==> src/rtl/bcd_down_timer_if.sv <==
// Control and status bundle for the BCD down timer: load/start/pause in, count and status out.
interface bcd_down_timer_if #(
  parameter int DIGITS = 2
);
  logic                  load;
  logic [4*DIGITS-1:0]   load_value;
  logic                  start;
  logic                  pause;
  logic [4*DIGITS-1:0]   cnt;
  logic                  running;
  logic                  done;

  modport master (
    output load, load_value, start, pause,
    input  cnt, running, done
  );

  modport slave (
    input  load, load_value, start, pause,
    output cnt, running, done
  );
endinterface

==> src/rtl/bcd_down_timer.sv <==
// Multi-digit BCD down-counter with parallel load, start/pause control and a
// one-cycle terminal-count pulse when the count decrements to zero.
module bcd_down_timer #(
  parameter int DIGITS = 2
) (
  input  logic              clock,
  input  logic              reset,
  bcd_down_timer_if.slave   bus
);
  localparam int W = 4 * DIGITS;

  typedef enum logic [1:0] {IDLE, RUN, HOLD} state_t;

  state_t         state_p0, state_nxt;
  logic [W-1:0]   cnt_p0, cnt_nxt;
  logic           done_p0, done_nxt;

  // Digits above 9 saturate to 9 so the counter never holds a non-BCD digit.
  function automatic logic [W-1:0] bcd_clamp(input logic [W-1:0] v);
    logic [W-1:0] r;
    r = v;
    for (int i = 0; i < DIGITS; i++) begin
      if (v[4*i +: 4] > 4'd9) r[4*i +: 4] = 4'd9;
    end
    return r;
  endfunction

  function automatic logic [W-1:0] bcd_dec(input logic [W-1:0] v);
    logic [W-1:0] r;
    logic         borrow;
    r      = v;
    borrow = 1'b1;
    for (int i = 0; i < DIGITS; i++) begin
      if (borrow) begin
        if (v[4*i +: 4] == 4'd0) begin
          r[4*i +: 4] = 4'd9;
        end else begin
          r[4*i +: 4] = v[4*i +: 4] - 4'd1;
          borrow      = 1'b0;
        end
      end
    end
    return r;
  endfunction

  // Priority: load > pause > start > counting; start while already running is a no-op.
  always_comb begin
    state_nxt = state_p0;
    cnt_nxt   = cnt_p0;
    done_nxt  = 1'b0;
    if (bus.load) begin
      cnt_nxt   = bcd_clamp(bus.load_value);
      state_nxt = IDLE;
    end else if (bus.pause) begin
      if (state_p0 == RUN) state_nxt = HOLD;
    end else if (bus.start && state_p0 != RUN) begin
      if (state_p0 == HOLD || cnt_p0 != '0) state_nxt = RUN;
    end else if (state_p0 == RUN) begin
      if (cnt_p0 == W'(1)) begin
        cnt_nxt   = '0;
        state_nxt = IDLE;
        done_nxt  = 1'b1;
      end else begin
        cnt_nxt = bcd_dec(cnt_p0);
      end
    end
  end

  // Stage p0: all state and outputs registered on the rising edge.
  always_ff @(posedge clock) begin
    if (reset) begin
      state_p0 <= IDLE;
      cnt_p0   <= '0;
      done_p0  <= 1'b0;
    end else begin
      state_p0 <= state_nxt;
      cnt_p0   <= cnt_nxt;
      done_p0  <= done_nxt;
    end
  end

  assign bus.cnt     = cnt_p0;
  assign bus.running = (state_p0 == RUN);
  assign bus.done    = done_p0;
endmodule
==> src/flat_wrapper.sv <==
// flat-port wrapper written by rule: the top's interface ports become plain ports
module bcd_down_timer_flat 
#(
  parameter int DIGITS = 2
)
  (clock, reset, bus_load, bus_load_value, bus_start, bus_pause, bus_cnt, bus_running, bus_done);
  bcd_down_timer_if #(.DIGITS(DIGITS)) bus_i ();
  input  logic clock;
  input  logic reset;
  input wire logic [$bits(bus_i.load)-1:0] bus_load;
  input wire logic [$bits(bus_i.load_value)-1:0] bus_load_value;
  input wire logic [$bits(bus_i.start)-1:0] bus_start;
  input wire logic [$bits(bus_i.pause)-1:0] bus_pause;
  output wire logic [$bits(bus_i.cnt)-1:0] bus_cnt;
  output wire logic [$bits(bus_i.running)-1:0] bus_running;
  output wire logic [$bits(bus_i.done)-1:0] bus_done;
  assign bus_i.load = bus_load;
  assign bus_i.load_value = bus_load_value;
  assign bus_i.start = bus_start;
  assign bus_i.pause = bus_pause;
  assign bus_cnt = bus_i.cnt;
  assign bus_running = bus_i.running;
  assign bus_done = bus_i.done;
  bcd_down_timer #(.DIGITS(DIGITS)) u_core (.clock(clock), .reset(reset), .bus(bus_i));
endmodule
==> config.mk <==
export PLATFORM = ihp-sg13g2
export DESIGN_NAME = bcd_down_timer_flat
export DESIGN_NICKNAME = d
export VERILOG_FILES = /design/src/rtl/bcd_down_timer_if.sv /design/src/rtl/bcd_down_timer.sv /design/src/flat_wrapper.sv
export SDC_FILE = /design/constraint.sdc
export NUM_CORES = 1
export LEC_CHECK = 0
export BUFFER_PORTS_ARGS = -buffer_cell sg13g2_buf_2
export CAP_MARGIN = 20
export CORE_AREA = 18 18 81 84
export CTS_CLUSTER_SIZE = 4
export DETAILED_ROUTE_END_ITERATION = 7
export DIE_AREA = 0 0 99 102
export PLACE_DENSITY = 0.63
export SETUP_SLACK_MARGIN = 0.5
export SLEW_MARGIN = 5
export SYNTH_ARGS = -nofsm -noshare
export SYNTH_HDL_FRONTEND = slang
export SYNTH_SLANG_ARGS = --single-unit
==> constraint.sdc <==
create_clock -name clock -period 1.5 [get_ports clock]
set_input_delay 0.3 -clock clock [delete_from_list [all_inputs] [get_ports clock]]
set_output_delay 0.3 -clock clock [all_outputs]
set_load 0.02 [all_outputs]
==> ihp-sg13g2_excerpts/config.mk <==
# Some lines of ihp-sg13g2/config.mk
# The design's config.mk overrides what is set with ?=.
export DONT_USE_CELLS += \
sg13g2_lgcp_1 \
sg13g2_sighold \
sg13g2_slgcp_1 \
sg13g2_dfrbp_2
export IO_PLACER_V ?= Metal2
export IO_PLACER_H ?= Metal3
export MIN_ROUTING_LAYER    ?= Metal2
export MAX_ROUTING_LAYER    ?= Metal5
==> ihp-sg13g2_excerpts/tech.lef <==
# Some lines of ihp-sg13g2/lef/sg13g2_tech.lef
LAYER Metal1
  TYPE ROUTING ;
  DIRECTION HORIZONTAL ;
  PITCH 0.42 ;
  WIDTH 0.16 ;
END Metal1
LAYER Metal2
  TYPE ROUTING ;
  DIRECTION VERTICAL ;
  PITCH 0.48 ;
  WIDTH 0.20 ;
END Metal2
LAYER Metal3
  TYPE ROUTING ;
  DIRECTION HORIZONTAL ;
  PITCH 0.42 ;
  WIDTH 0.20 ;
END Metal3
LAYER Metal4
  TYPE ROUTING ;
  DIRECTION VERTICAL ;
  PITCH 0.48 ;
  WIDTH 0.20 ;
END Metal4
LAYER Metal5
  TYPE ROUTING ;
  DIRECTION HORIZONTAL ;
  PITCH 0.42 ;
  WIDTH 0.20 ;
END Metal5
# Some lines of ihp-sg13g2/lef/sg13g2_stdcell.lef
SITE CoreSite
  CLASS CORE ;
  SIZE 0.48 BY 3.78 ;
END CoreSite
==> ihp-sg13g2_excerpts/setRC.tcl <==
# Some lines of ihp-sg13g2/setRC.tcl
# kohm/um and pF/um, for estimates until the routed wires are extracted.
set_layer_rc -layer Metal2 -resistance 2.53519E-03 -capacitance 1.69121E-04
set_layer_rc -layer Metal3 -resistance 1.54329E-03 -capacitance 1.82832E-04
set_layer_rc -layer Metal4 -resistance 6.31424E-04 -capacitance 1.66454E-04
set_layer_rc -layer Metal5 -resistance 6.84051E-04 -capacitance 8.57431E-05
set_wire_rc -signal -resistance 2.07259E-03 -capacitance 1.73072E-04
set_wire_rc -clock -resistance 2.48603E-03 -capacitance 1.44812E-04
==> ihp-sg13g2_excerpts/cells.lib <==
/* Parts of the Liberty data used for synthesis and timing (excerpt, values as in the source).
   Cells: for some kinds of gate, the type with the most instances after synthesis of the first run.
   Some cells of the worst setup path after layout of the first run are included. Delay tables are
   given for some arcs of that path, cut to the rows and columns near its slews and loads. Other
   cells, attributes and tables are omitted. */
/* ihp-sg13g2/lib/sg13g2_stdcell_typ_1p20V_25C.lib */
library (sg13g2_stdcell_typ_1p20V_25C) {
  delay_model : table_lookup;
  capacitive_load_unit (1,pf);
  leakage_power_unit : "1pW";
  time_unit : "1ns";
  voltage_unit : "1V";
  nom_temperature : 25;
  nom_voltage : 1.2;
  operating_conditions (sg13g2_stdcell_typ_1p20V_25C) {
    process : 1;
    temperature : 25;
    voltage : 1.2;
  }
  lu_table_template (TIMING_DELAY_7x7ds1) {
    variable_1 : input_net_transition;
    variable_2 : total_output_net_capacitance;
  }
  cell (sg13g2_a21oi_1) {
    area : 9.072;
    cell_leakage_power : 114.477;
    pin (Y) {
      direction : "output";
      function : "!((A1*A2)+B1)";
    }
    pin (A1) {
      direction : "input";
      capacitance : 0.00301392;
    }
    pin (A2) {
      direction : "input";
      capacitance : 0.00304949;
    }
    pin (B1) {
      direction : "input";
      capacitance : 0.00287829;
    }
  }
  cell (sg13g2_buf_8) {
    area : 23.5872;
    pin (X) {
      direction : "output";
      function : "A";
      timing () {
        related_pin : "A";
        timing_sense : positive_unate;
        timing_type : combinational;
        cell_rise (TIMING_DELAY_7x7ds1) {
          index_1 ("0.0186, 0.0966");
          index_2 ("0.001, 0.1872, 0.312");
          values ( \
            "0.0558704, 0.128711, 0.172578", \
            "0.0936785, 0.167695, 0.211413" \
          );
        }
      }
    }
    pin (A) {
      direction : "input";
      capacitance : 0.00856578;
    }
  }
  cell (sg13g2_dfrbpq_1) {
    area : 48.9888;
    cell_leakage_power : 510.516;
    pin (Q) {
      direction : "output";
      function : "IQ";
    }
    pin (CLK) {
      direction : "input";
      capacitance : 0.00276968;
    }
    pin (D) {
      direction : "input";
      capacitance : 0.00141962;
    }
    pin (RESET_B) {
      direction : "input";
      capacitance : 0.00508666;
    }
    ff (IQ,IQN) {
      clear : "RESET_B'";
      clocked_on : "CLK";
      next_state : "D";
    }
  }
  cell (sg13g2_dfrbpq_2) {
    area : 50.8032;
    pin (Q) {
      direction : "output";
      function : "IQ";
      timing () {
        related_pin : "CLK";
        timing_sense : non_unate;
        timing_type : rising_edge;
        cell_fall (TIMING_DELAY_7x7ds1) {
          index_1 ("0.0186, 0.0966");
          index_2 ("0.001, 0.0468");
          values ( \
            "0.166796, 0.229169", \
            "0.204373, 0.266674" \
          );
        }
      }
    }
    pin (CLK) {
      direction : "input";
      capacitance : 0.00277906;
    }
    pin (D) {
      direction : "input";
      capacitance : 0.00142328;
    }
    pin (RESET_B) {
      direction : "input";
      capacitance : 0.00513072;
    }
    ff (IQ,IQN) {
      clear : "RESET_B'";
      clocked_on : "CLK";
      next_state : "D";
    }
  }
  cell (sg13g2_inv_2) {
    area : 7.2576;
    pin (Y) {
      direction : "output";
      function : "!(A)";
      timing () {
        related_pin : "A";
        timing_sense : negative_unate;
        timing_type : combinational;
        cell_rise (TIMING_DELAY_7x7ds1) {
          index_1 ("0.0186, 0.0966");
          index_2 ("0.001, 0.0468");
          values ( \
            "0.0178818, 0.0843021", \
            "0.0336635, 0.126716" \
          );
        }
      }
    }
    pin (A) {
      direction : "input";
      capacitance : 0.00567488;
    }
  }
  cell (sg13g2_nand2b_2) {
    area : 14.5152;
    pin (Y) {
      direction : "output";
      function : "!(!A_N*B)";
      timing () {
        related_pin : "A_N";
        timing_sense : positive_unate;
        timing_type : combinational;
        cell_fall (TIMING_DELAY_7x7ds1) {
          index_1 ("0.0186, 0.0966, 0.174");
          index_2 ("0.001, 0.0468");
          values ( \
            "0.0842136, 0.188233", \
            "0.122387, 0.226631", \
            "0.148539, 0.254066" \
          );
        }
      }
    }
    pin (A_N) {
      direction : "input";
      capacitance : 0.00219968;
    }
    pin (B) {
      direction : "input";
      capacitance : 0.00561566;
    }
  }
  cell (sg13g2_nor2_1) {
    area : 7.2576;
    cell_leakage_power : 82.9235;
    pin (Y) {
      direction : "output";
      function : "!(A+B)";
    }
    pin (A) {
      direction : "input";
      capacitance : 0.00304068;
    }
    pin (B) {
      direction : "input";
      capacitance : 0.00291906;
    }
  }
  cell (sg13g2_o21ai_1) {
    area : 9.072;
    cell_leakage_power : 126.64;
    pin (Y) {
      direction : "output";
      function : "!((A1+A2)*B1)";
    }
    pin (A1) {
      direction : "input";
      capacitance : 0.00337155;
    }
    pin (A2) {
      direction : "input";
      capacitance : 0.0033406;
    }
    pin (B1) {
      direction : "input";
      capacitance : 0.00320963;
    }
  }
}
Cells and area after synthesis of the first run, for the excerpt's cell types
{"lib_cell": "dfrbpq_1", "count": 11, "total_area_um2": 538.9}
{"lib_cell": "o21ai_1", "count": 10, "total_area_um2": 90.7}
{"lib_cell": "nor2_1", "count": 8, "total_area_um2": 58.1}
{"lib_cell": "a21oi_1", "count": 6, "total_area_um2": 54.4}
{"lib_cell": "nand2b_2", "count": 2, "total_area_um2": 29.0}
{"lib_cell": "other types (21)", "count": 48, "total_area_um2": 531.6}
{"lib_cell": "all cells", "count": 85, "total_area_um2": 1302.7}

Cell delays on the worst setup path of the routed design of the first run
Loads are pin plus wire capacitance. Wire resistance can move a delay away from a plain table lookup.
{"block": "layout_launch", "path_kind": "register to output", "launch_clock_arrival_ns": 0.1602}
{"lib_cell": "dfrbpq_2", "arc": "CLK->Q", "edges": "rise->fall", "input_wire_delay_ns": 0.0000, "in_slew_ns": 0.0607, "fanout": 5, "output_load_pF": 0.0208, "arc_delay_ns": 0.2140}
{"lib_cell": "nand2b_2", "arc": "A_N->Y", "edges": "fall->fall", "input_wire_delay_ns": 0.0002, "in_slew_ns": 0.0444, "fanout": 3, "output_load_pF": 0.0172, "arc_delay_ns": 0.1337}
{"lib_cell": "inv_2", "arc": "A->Y", "edges": "fall->rise", "input_wire_delay_ns": 0.0001, "in_slew_ns": 0.0714, "fanout": 4, "output_load_pF": 0.0256, "arc_delay_ns": 0.0735}
{"lib_cell": "buf_8", "arc": "A->X", "edges": "rise->rise", "input_wire_delay_ns": 0.0006, "in_slew_ns": 0.0667, "fanout": 1, "output_load_pF": 0.0232, "arc_delay_ns": 0.0878}
{"block": "layout_path_end", "t_arrival_ns": 0.6704, "t_required_ns": 1.2000, "slack_ns": 0.5296}

==> reports/qor.csv, run 1 <==
metric,value,unit
count of cell types in the netlist,26,
CP Class,flip-flop to primary output,
Metal3 Track Usage GR,6.84,%
Tmin final,970,ps
GR peak layer,Metal2,
Synth area leaders,"dfrbpq_1 41%, o21ai_1 7.0%, a221oi_1 4.5%, nor2_1 4.5%, a21oi_1 4.2%",
drc violations,0,
core area,0.00401,mm²
cts hold-fix bufs,0,
Final GP Congestion,0.505,
Post-Syn Instances,85,
Initial Util,32.5,%
register area share after synthesis,41.4,%
vias per inst,5.67,
Comb pwr share,15.3,%
Psw,129,µW
sequential standard cell area,548,µm²
Die H,102,µm
run status,"complete, no violations",
worst slew pin tran,177,ps
DP Wirelength,2100,µm
ys flop type,dfrbpq_1,
largest net degree at the start of global routing,9,
simple-gate portion of the synthesized area,32.3,%
WP buf/inv,2,
DRT iter0 DRCs,47,
All-Layer GR Usage,3.87,%
DR vias,714,
wire per inst,21.3,µm
Total Routed Length,2680,µm
Clock Tree Root,buf_2,
Worst Setup End Kind,primary output,
synth cell count leaders,"11 x dfrbpq_1, 10 x o21ai_1, 8 x nor2_1",
P per Cell Area,375,mW/mm²
Num Clock Sinks,11,
crit path from,u_core.state_p0[1]$_SDFFE_PP0P_,
Metal3 wire length,1260,µm
final setup violation count,0,
WHS,272,ps
syn avg cell area,15.3,µm²
power share of the sequential group,67.9,%
r2r endpoint,u_core.bus.cnt[5]$_SDFFE_PP0P_,
initial antenna violation count,0,
Leakage,149,nW
final hold vios,0,
Metal2 Use GR,8.79,%
crit-path max FO,5,
CTS H-tree lvls,1,
required time worst endpoint,1200,ps
layout cell share with drive strength beyond 1,30.2,%
critical path's top delay family,flip-flops,
Reg-to-Reg Start,u_core.bus.cnt[2]$_SDFFE_PP0P_,
post-synthesis mux area share,2.79,%
CTS clock-pin slew for the worst setup and hold paths,70,ps
Metal4 routed WL,14,µm
filler cell count,267,
Yosys top cell area share,41.4,%
max_slew headroom,92.9,%
xor/xnor cell area share of the yosys netlist,3.34,%
Skew-Pair Late Insertion Delay,170,ps
clk buf depth,2,
cells along the critical path,nand2b_2 -> inv_2 -> buf_8,
Pre-antenna DRT Iters,4,
first-pass GRT wire length,4360,µm
crit path capture,bus_running,
Rows,17,
Metal2 WL,1410,µm
ant diodes,0,
Multi-input gate area,715,µm²
RSZ-0062 raised after global routing,true,
CTS Buf Count,3,
CTS tree,built,
fmax,1.03,GHz
max-fanout violation count,0,
CP arrival,670,ps
Int Power,497,µW
Final #Nets,140,
Tap Cells,0,
Hold Crit Start,reset,
GRT overflow,0,
share of total power in the clock network,16.8,%
number of routed nets with antenna violations,0,
Worst path depth,3,
"Slowest-stage cell, CP",dfrbpq_2,
Worst Skew,8.29,ps
mapped cell area,0.00130,mm²
die extent in x,99,µm
# IOs,23,
largest family of logic cells by synthesized area,simple AND/OR/NAND/NOR gates,
Reg2Reg Setup Slack,550,ps
cell taking the most area after synthesis,dfrbpq_1,
Sw Share,20.6,%
fin. max-slew vios,0,
most numerous cell in the Yosys netlist,dfrbpq_1,
number of global-route vias before repair,744,
IO Port Bufs,22,
Metal4 Usage GRT,0,%
Compound-Gate Fraction of Synth Area,16.4,%
CP peak stage delay,210,ps
Fin Setup TNS,0,ps
worst min path class,input port to flip-flop,
worst reg-to-reg path cell count,4,
Max rail drop VDD,0.00248,V
Syn-to-layout area delta,28.0,%
Max Cap Viol,0,
Seq cells post-synth,11,
YS warnings,1,
Die Area,0.0101,mm²
startpoint types,flip-flop,
crit share post-route,64.7,%
worst register-to-register path, stage delays in order, from the launching register on:
cell and delay, ps:
dfrbpq_1 250, or3_1 200, nor4_2 110, mux2_1 190, o21ai_1 80
cell families after synthesis:
logic type                Yosys count
muxes                               2
xor gates and xnor gates            3
buffers and inverters               7
DFF                                11
AOI/OAI and AO/OA                  21
and+or+nand+nor                    40
other                               1
worst min path at each step:
stage | endpoint | slack (ps) | depth (start not counted)
2_1_floorplan | u_core.state_p0[1]$_SDFFE_PP0P_ | 300 | 2
3_3_place_gp | u_core.state_p0[1]$_SDFFE_PP0P_ | 320 | 2
3_5_place_dp | u_core.state_p0[1]$_SDFFE_PP0P_ | 320 | 2
4_1_cts | u_core.bus.cnt[4]$_SDFFE_PP0P_ | 260 | 2
5_1_grt | u_core.bus.cnt[4]$_SDFFE_PP0P_ | 260 | 2
6_report | u_core.bus.cnt[4]$_SDFFE_PP0P_ | 270 | 2
layout by cell type, fill, tap and decap left out:
master,netlist,final
a21oi_1,6,6
a221oi_1,4,4
a22oi_1,1,1
and2_1,1,1
and3_1,1,1
and4_1,2,2
buf_1,0,6
buf_2,1,24
buf_8,0,1
dfrbpq_1,11,6
dfrbpq_2,0,5
inv_1,6,6
inv_2,0,1
mux2_1,2,2
nand2_1,6,6
nand2b_1,1,1
nand2b_2,2,2
nand3b_1,1,1
nand4_1,1,1
nor2_1,8,8
nor2b_1,4,4
nor3_1,5,5
nor3_2,3,3
nor4_1,1,1
nor4_2,2,2
o21ai_1,10,10
or2_1,1,1
or3_1,1,1
tiehi,1,11
xnor2_1,3,3
registers in the layout, indices dropped and copies added (netlist names):
signal / flops
u_core.bus.cnt: 8
u_core.state_p0: 2
u_core.bus.done: 1
layout make-up:
cell class	instances	area share (%)
Clock buffer	3	1.63
Clock inverter	1	0.326
Inverter	6	2.07
Multi-Input combinational cell	66	42.9
Sequential cell	11	32.9
Tie cell	11	4.79
Timing Repair Buffer	28	15.5
routing by layer:
layer	share of wire, %	vias to the layer above
Metal4	0.52	0
Metal3	47	8
Metal1	-	383
Metal5	0	-
Metal2	52	323
what timing repair did:
item | in CTS | in global routing
pin swaps | 0 | 2
setup buffers | 0 | 5
hold endpoints to repair | 0 | 0
endpoints found under the setup margin | 2 | 5
gates resized for setup | 3 | 4
power by group through the flow:
stage / combinational, mW / clock (mW) / sequential [mW]
floorplan: 0.0478 / 0 / 0.436
global placement: 0.0884 / 0 / 0.431
detailed placement: 0.0884 / 0 / 0.432
CTS: 0.0887 / 0.110 / 0.425
global route: 0.106 / 0.121 / 0.426
finish: 0.0958 / 0.105 / 0.425
through the flow:
step                power [mW]  std cells  cell area (µm²)  worst slack, ps  util, %
floorplan                0.483         95             1380              553        -
global placement         0.519        117             1570              425     39.2
detailed placement       0.520        117             1570              412     39.2
CTS                      0.624        121             1610              488     40.2
global route             0.653        126             1670              472     41.6
finish                   0.626        126             1670              530     41.6
Note: power is estimated with default switching activity, not from simulation.
==> run 2, diff against run 1 <==
- ABC_AREA: unset -> 1
- clock period: 1.5 -> 1 ns (I/O delays scaled with it)
==> reports/qor.csv, run 2 <==
metric,value,unit
Multi-input gate area,700,µm²
YS warnings,1,
Compound-Gate Fraction of Synth Area,21.3,%
DR vias,919,
"Slowest-stage cell, CP",dfrbpq_2,
Pre-antenna DRT Iters,4,
Leakage,131,nW
Final GP Congestion,0.490,
WP buf/inv,1,
P per Cell Area,552,mW/mm²
Skew-Pair Late Insertion Delay,170,ps
CTS clock-pin slew for the worst setup and hold paths,70,ps
CP arrival,1050,ps
most frequent cells in the layout,"26 x buf_1, 20 x buf_2, 13 x o21ai_1, 13 x buf_8, 12 x inv_1",
final worst setup slack,-8.58,ps
drc violations,0,
Tap Cells,0,
Die H,102,µm
cells along the critical path,nor2_2 -> nand2b_2 -> nor2_2 -> inv_2 -> nor2_2 -> nor2_2 -> nor2_2 -> o21ai_1 -> a21oi_1,
Clock Tree Root,buf_2,
IO Port Bufs,22,
# IOs,23,
initial antenna violation count,0,
number of routed nets with antenna violations,0,
"commonest non-fill, non-tap cell in the layout",buf_1,
worst min path class,input port to flip-flop,
RSZ-0062 raised after global routing,true,
final setup violation count,1,
register area share after synthesis,41.4,%
most used cell along the critical path,nor2_2,
overall power,1.24,mW
critical path's top delay family,simple AND/OR/NAND/NOR gates,
simple-gate portion of the synthesized area,27.7,%
Final #Nets,187,
Rows,17,
fmax,0.991,GHz
Seq cells post-synth,11,
Worst Skew,9.93,ps
Fin Setup TNS,-8.58,ps
fin. max-slew vios,0,
Yosys top cell area share,41.4,%
Max rail drop VDD,0.00352,V
worst slew pin tran,176,ps
sequential standard cell area,555,µm²
largest net degree at the start of global routing,7,
max reg flops,8,
All-Layer GR Usage,4.71,%
final hold vios,0,
Initial Util,32.5,%
max-fanout violation count,0,
CTS tree,built,
max_slew headroom,93.0,%
Num Clock Sinks,11,
mapped cell area,0.00130,mm²
crit share post-route,101,%
post-synthesis mux area share,0,%
DRT iter0 DRCs,93,
run status,"complete, but fails checks",
Synth area leaders,"dfrbpq_1 41%, o21ai_1 9.1%, nand2_1 8.9%, inv_1 6.3%, nor2_2 5.9%",
Tmin final,1010,ps
ant diodes,0,
Die Area,0.0101,mm²
vias per inst,5.31,
Post-Syn Instances,100,
filler cell count,222,
cell taking the most area after synthesis,dfrbpq_1,
most numerous cell in the Yosys netlist,nand2_1,
number of global-route vias before repair,872,
count of cell types in the netlist,22,
die extent in x,99,µm
largest family of logic cells by synthesized area,simple AND/OR/NAND/NOR gates,
Total Routed Length,3430,µm
core area,0.00401,mm²
wire per inst,19.8,µm
crit-path max FO,6,
ys flop type,dfrbpq_1,
failing checks,setup timing,
CP Class,flip-flop to flip-flop,
syn avg cell area,13.0,µm²
DP Wirelength,2360,µm
Max Cap Viol,0,
xor/xnor cell area share of the yosys netlist,2.23,%
required time worst endpoint,1040,ps
pre-CTS WS,-8.29,ps
clk buf depth,2,
GRT overflow,0,
first-pass GRT wire length,5150,µm
Worst Setup End Kind,flip-flop,
startpoint types,flip-flop,
CTS Buf Count,3,
Syn-to-layout area delta,72.7,%
CP peak stage delay,200,ps
layout cell share with drive strength beyond 1,39.3,%
synth cell count leaders,"16 x nand2_1, 15 x inv_1, 13 x o21ai_1",
CTS H-tree lvls,1,
run 2: area by class of cell:
| type | count | area share, % |
|---|---|---|
| tie cells | 11 | 3.55 |
| clock inverters | 1 | 0.242 |
| flip-flops and latches | 11 | 24.7 |
| repair buffers | 59 | 34.9 |
| clock buffers | 3 | 1.21 |
| inverters | 16 | 4.27 |
| multi-input cells | 72 | 31.1 |
run 2: final timing paths:
| kind | from | end | slack (ps) | cells past startpoint |
|---|---|---|---|---|
| hold / removal | reset | u_core.bus.cnt[7]$_SDFFE_PP0P_ | 170 | 2 |
| setup / recovery | u_core.bus.cnt[4]$_SDFFE_PP0P_ | u_core.bus.cnt[5]$_SDFFE_PP0P_ | -9 | 9 |
| setup reg to reg | u_core.bus.cnt[4]$_SDFFE_PP0P_ | u_core.bus.cnt[5]$_SDFFE_PP0P_ | -9 | 9 |
| hold reg to reg | u_core.state_p0[1]$_SDFFE_PP0P_ | u_core.state_p0[1]$_SDFFE_PP0P_ | 320 | 2 |
run 2: per-layer routing:
metal	GRT usage (%)	up-vias	share of wire, %	wire (µm)
Metal1	-	477	-	-
Metal3	6.69	44	38	1300
Metal2	12.8	398	53	1820
Metal4	0	0	9.1	312
Metal5	0	-	0	0
run 2: timing repair:
action,in CTS,in global routing
setup buffers,20,7
hold buffers,0,0
endpoints found under the setup margin,21,21
pin swaps,12,10
endpoints found under the hold margin,0,0
resized for setup,24,18
run 2: metrics by stage:
stage / cell area [µm²] / hold WS, ps / instances / utilization, %
5_1_grt: 2250 / 157 / 173 / 56.1
4_1_cts: 2010 / 165 / 166 / 50.0
2_1_floorplan: 1390 / 253 / 110 / -
3_3_place_gp: 1660 / 301 / 142 / 41.4
3_5_place_dp: 1660 / 303 / 142 / 41.4
6_report: 2250 / 166 / 173 / 56.1
run 2: report_power, final:
part	internal [mW]	switching (mW)	total [mW]
clock network	0.0631	0.0935	0.157
registers	0.638	0.0175	0.656
logic	0.235	0.193	0.428
run 2: worst register-to-register path, stage by stage (launching register included):
cell and delay, ps:
dfrbpq_2 200, nor2_2 80, nand2b_2 70, nor2_2 100, inv_2 40, nor2_2 60
nor2_2 60, nor2_2 120, o21ai_1 90, a21oi_1 70
run 2: kinds of logic after synthesis:
| kind of cell | after synthesis |
|---|---|
| xor+xnor | 2 |
| buf+inv | 16 |
| simple gates | 42 |
| other cells | 1 |
| flops | 11 |
| compound gates | 28 |
==> run 3, diff against run 2 <==
- ABC_AREA: 1 -> 0
- CORE_AREA: 18 18 81 84 -> 20 20 83 86
- DIE_AREA: 0 0 99 102 -> 0 0 103 106
==> reports/qor.csv, run 3 (synthesis gave the netlist of run 1 again) <==
metric,value,unit
CTS Buf Count,3,
drc violations,0,
max_slew headroom,93.1,%
run status,"complete, no violations",
CP arrival,1000,ps
P per Cell Area,475,mW/mm²
Rows,16,
CP Class,flip-flop to flip-flop,
vias per inst,5.35,
Die H,106,µm
fmax,1.05,GHz
number of global-route vias before repair,827,
critical path's top delay family,simple AND/OR/NAND/NOR gates,
Skew-Pair Late Insertion Delay,180,ps
Sw Share,22.1,%
Max Cap Viol,0,
All-Layer GR Usage,4.42,%
fin. max-slew vios,0,
number of routed nets with antenna violations,0,
overall power,1.07,mW
most frequent cells in the layout,"24 x buf_2, 24 x buf_1, 12 x buf_8",
IO Port Bufs,22,
max reg flops,8,
worst slew pin tran,173,ps
layout cell share with drive strength beyond 1,41.8,%
Max rail drop VDD,0.00490,V
CP peak stage delay,200,ps
DRT iter0 DRCs,57,
initial antenna violation count,0,
Tap Cells,0,
crit-path max FO,3,
Comb pwr share,24.9,%
Int Power,832,µW
Final GP Congestion,0.510,
worst min path class,input port to flip-flop,
Leakage,116,nW
CTS clock-pin slew for the worst setup and hold paths,80,ps
Initial Util,34.5,%
Clock Tree Root,buf_2,
GRT overflow,0,
CTS H-tree lvls,1,
DP Wirelength,2250,µm
CTS tree,built,
Hold Crit Start,reset,
core area,0.00377,mm²
max-fanout violation count,0,
share of total power in the clock network,15.8,%
startpoint types,flip-flop,
required time worst endpoint,1050,ps
Die Area,0.0109,mm²
"Slowest-stage cell, CP",dfrbpq_2,
power share of the sequential group,59.3,%
Psw,236,µW
cells along the critical path,nand2b_2 -> buf_2 -> nor4_2 -> mux2_1 -> o21ai_1,
Num Clock Sinks,11,
RSZ-0062 raised after global routing,true,
Total Routed Length,3570,µm
crit path from,u_core.bus.cnt[0]$_SDFFE_PP0P_,
Tmin final,954,ps
Worst Skew,8.68,ps
Final #Nets,172,
clk buf depth,2,
largest net degree at the start of global routing,8,
Worst Setup End Kind,flip-flop,
die extent in x,103,µm
wire per inst,22.6,µm
Pre-antenna DRT Iters,4,
# IOs,23,
Reg-to-Reg Start,u_core.bus.cnt[0]$_SDFFE_PP0P_,
final hold vios,0,
first-pass GRT wire length,5260,µm
final setup violation count,0,
Syn-to-layout area delta,72.7,%
DR vias,846,
crit share post-route,95.4,%
ant diodes,0,
WHS,193,ps
WP buf/inv,1,
==> run 3: cell types whose count changed in the layout (fill, tap and decap cells not counted), moves of 3 or more <==
cell,before,now
inv_1,12,6
a21oi_1,6,3
nand3_1,3,0
nand2_1,10,6
buf_2,20,24
nand2_2,7,0
nor3_1,1,4
nor3_2,0,4
inv_2,5,0
nor4_2,0,3
nor2_2,7,1
a22oi_1,4,1
o21ai_1,13,10
==> run 3: final cells by class <==
class / instances / area [µm²]
Inverter: 6 / 38.1
Clock buffer: 3 / 27.2
Clock inverter: 1 / 5.44
Timing Repair Buffer: 60 / 784
Fill cell: 197 / 1520
Tie cell: 11 / 79.8
Multi-Input combinational cell: 66 / 757
Sequential cell: 11 / 559
==> run 3: what timing repair did <==
action | in CTS | in global routing
gates cloned | 0 | 0
hold buffers | 0 | 0
pin swaps | 11 | 8
setup endpoints to repair | 21 | 21
setup buffers | 22 | 12
resized for setup | 24 | 17
==> run 3: stage by stage <==
step	area (µm²)	std cells	setup slack, ps	TNS (ps)	util, %
floorplan	1400	95	107	0	-
global placement	1620	120	30.9	0	42.9
detailed placement	1620	120	27.7	0	42.9
CTS	2010	146	73.8	0	53.4
global route	2250	158	-15.7	-35.9	59.6
finish	2250	158	45.6	0	59.6
==> run 3: final timing paths <==
check        slack [ps]  cells past startpoint                              end
min                 190                      2   u_core.bus.cnt[0]$_SDFFE_PP0P_
max reg2reg          50                      5   u_core.bus.cnt[5]$_SDFFE_PP0P_
min reg2reg         430                      3  u_core.state_p0[1]$_SDFFE_PP0P_
max                  50                      5   u_core.bus.cnt[5]$_SDFFE_PP0P_
==> run 3: power groups by stage <==
| stage | combinational [mW] | clock [mW] | sequential (mW) |
|---|---|---|---|
| floorplan | 0.0726 | 0 | 0.660 |
| global placement | 0.139 | 0 | 0.651 |
| detailed placement | 0.141 | 0 | 0.651 |
| CTS | 0.217 | 0.173 | 0.633 |
| global route | 0.285 | 0.190 | 0.633 |
| finish | 0.265 | 0.169 | 0.633 |
==> run 3: per-layer routing <==
layer,GRT usage [%],wire (µm),vias up
Metal5,0,0,-
Metal3,6.29,1460,24
Metal2,12.3,1990,373
Metal4,0,126,0
Metal1,-,-,449
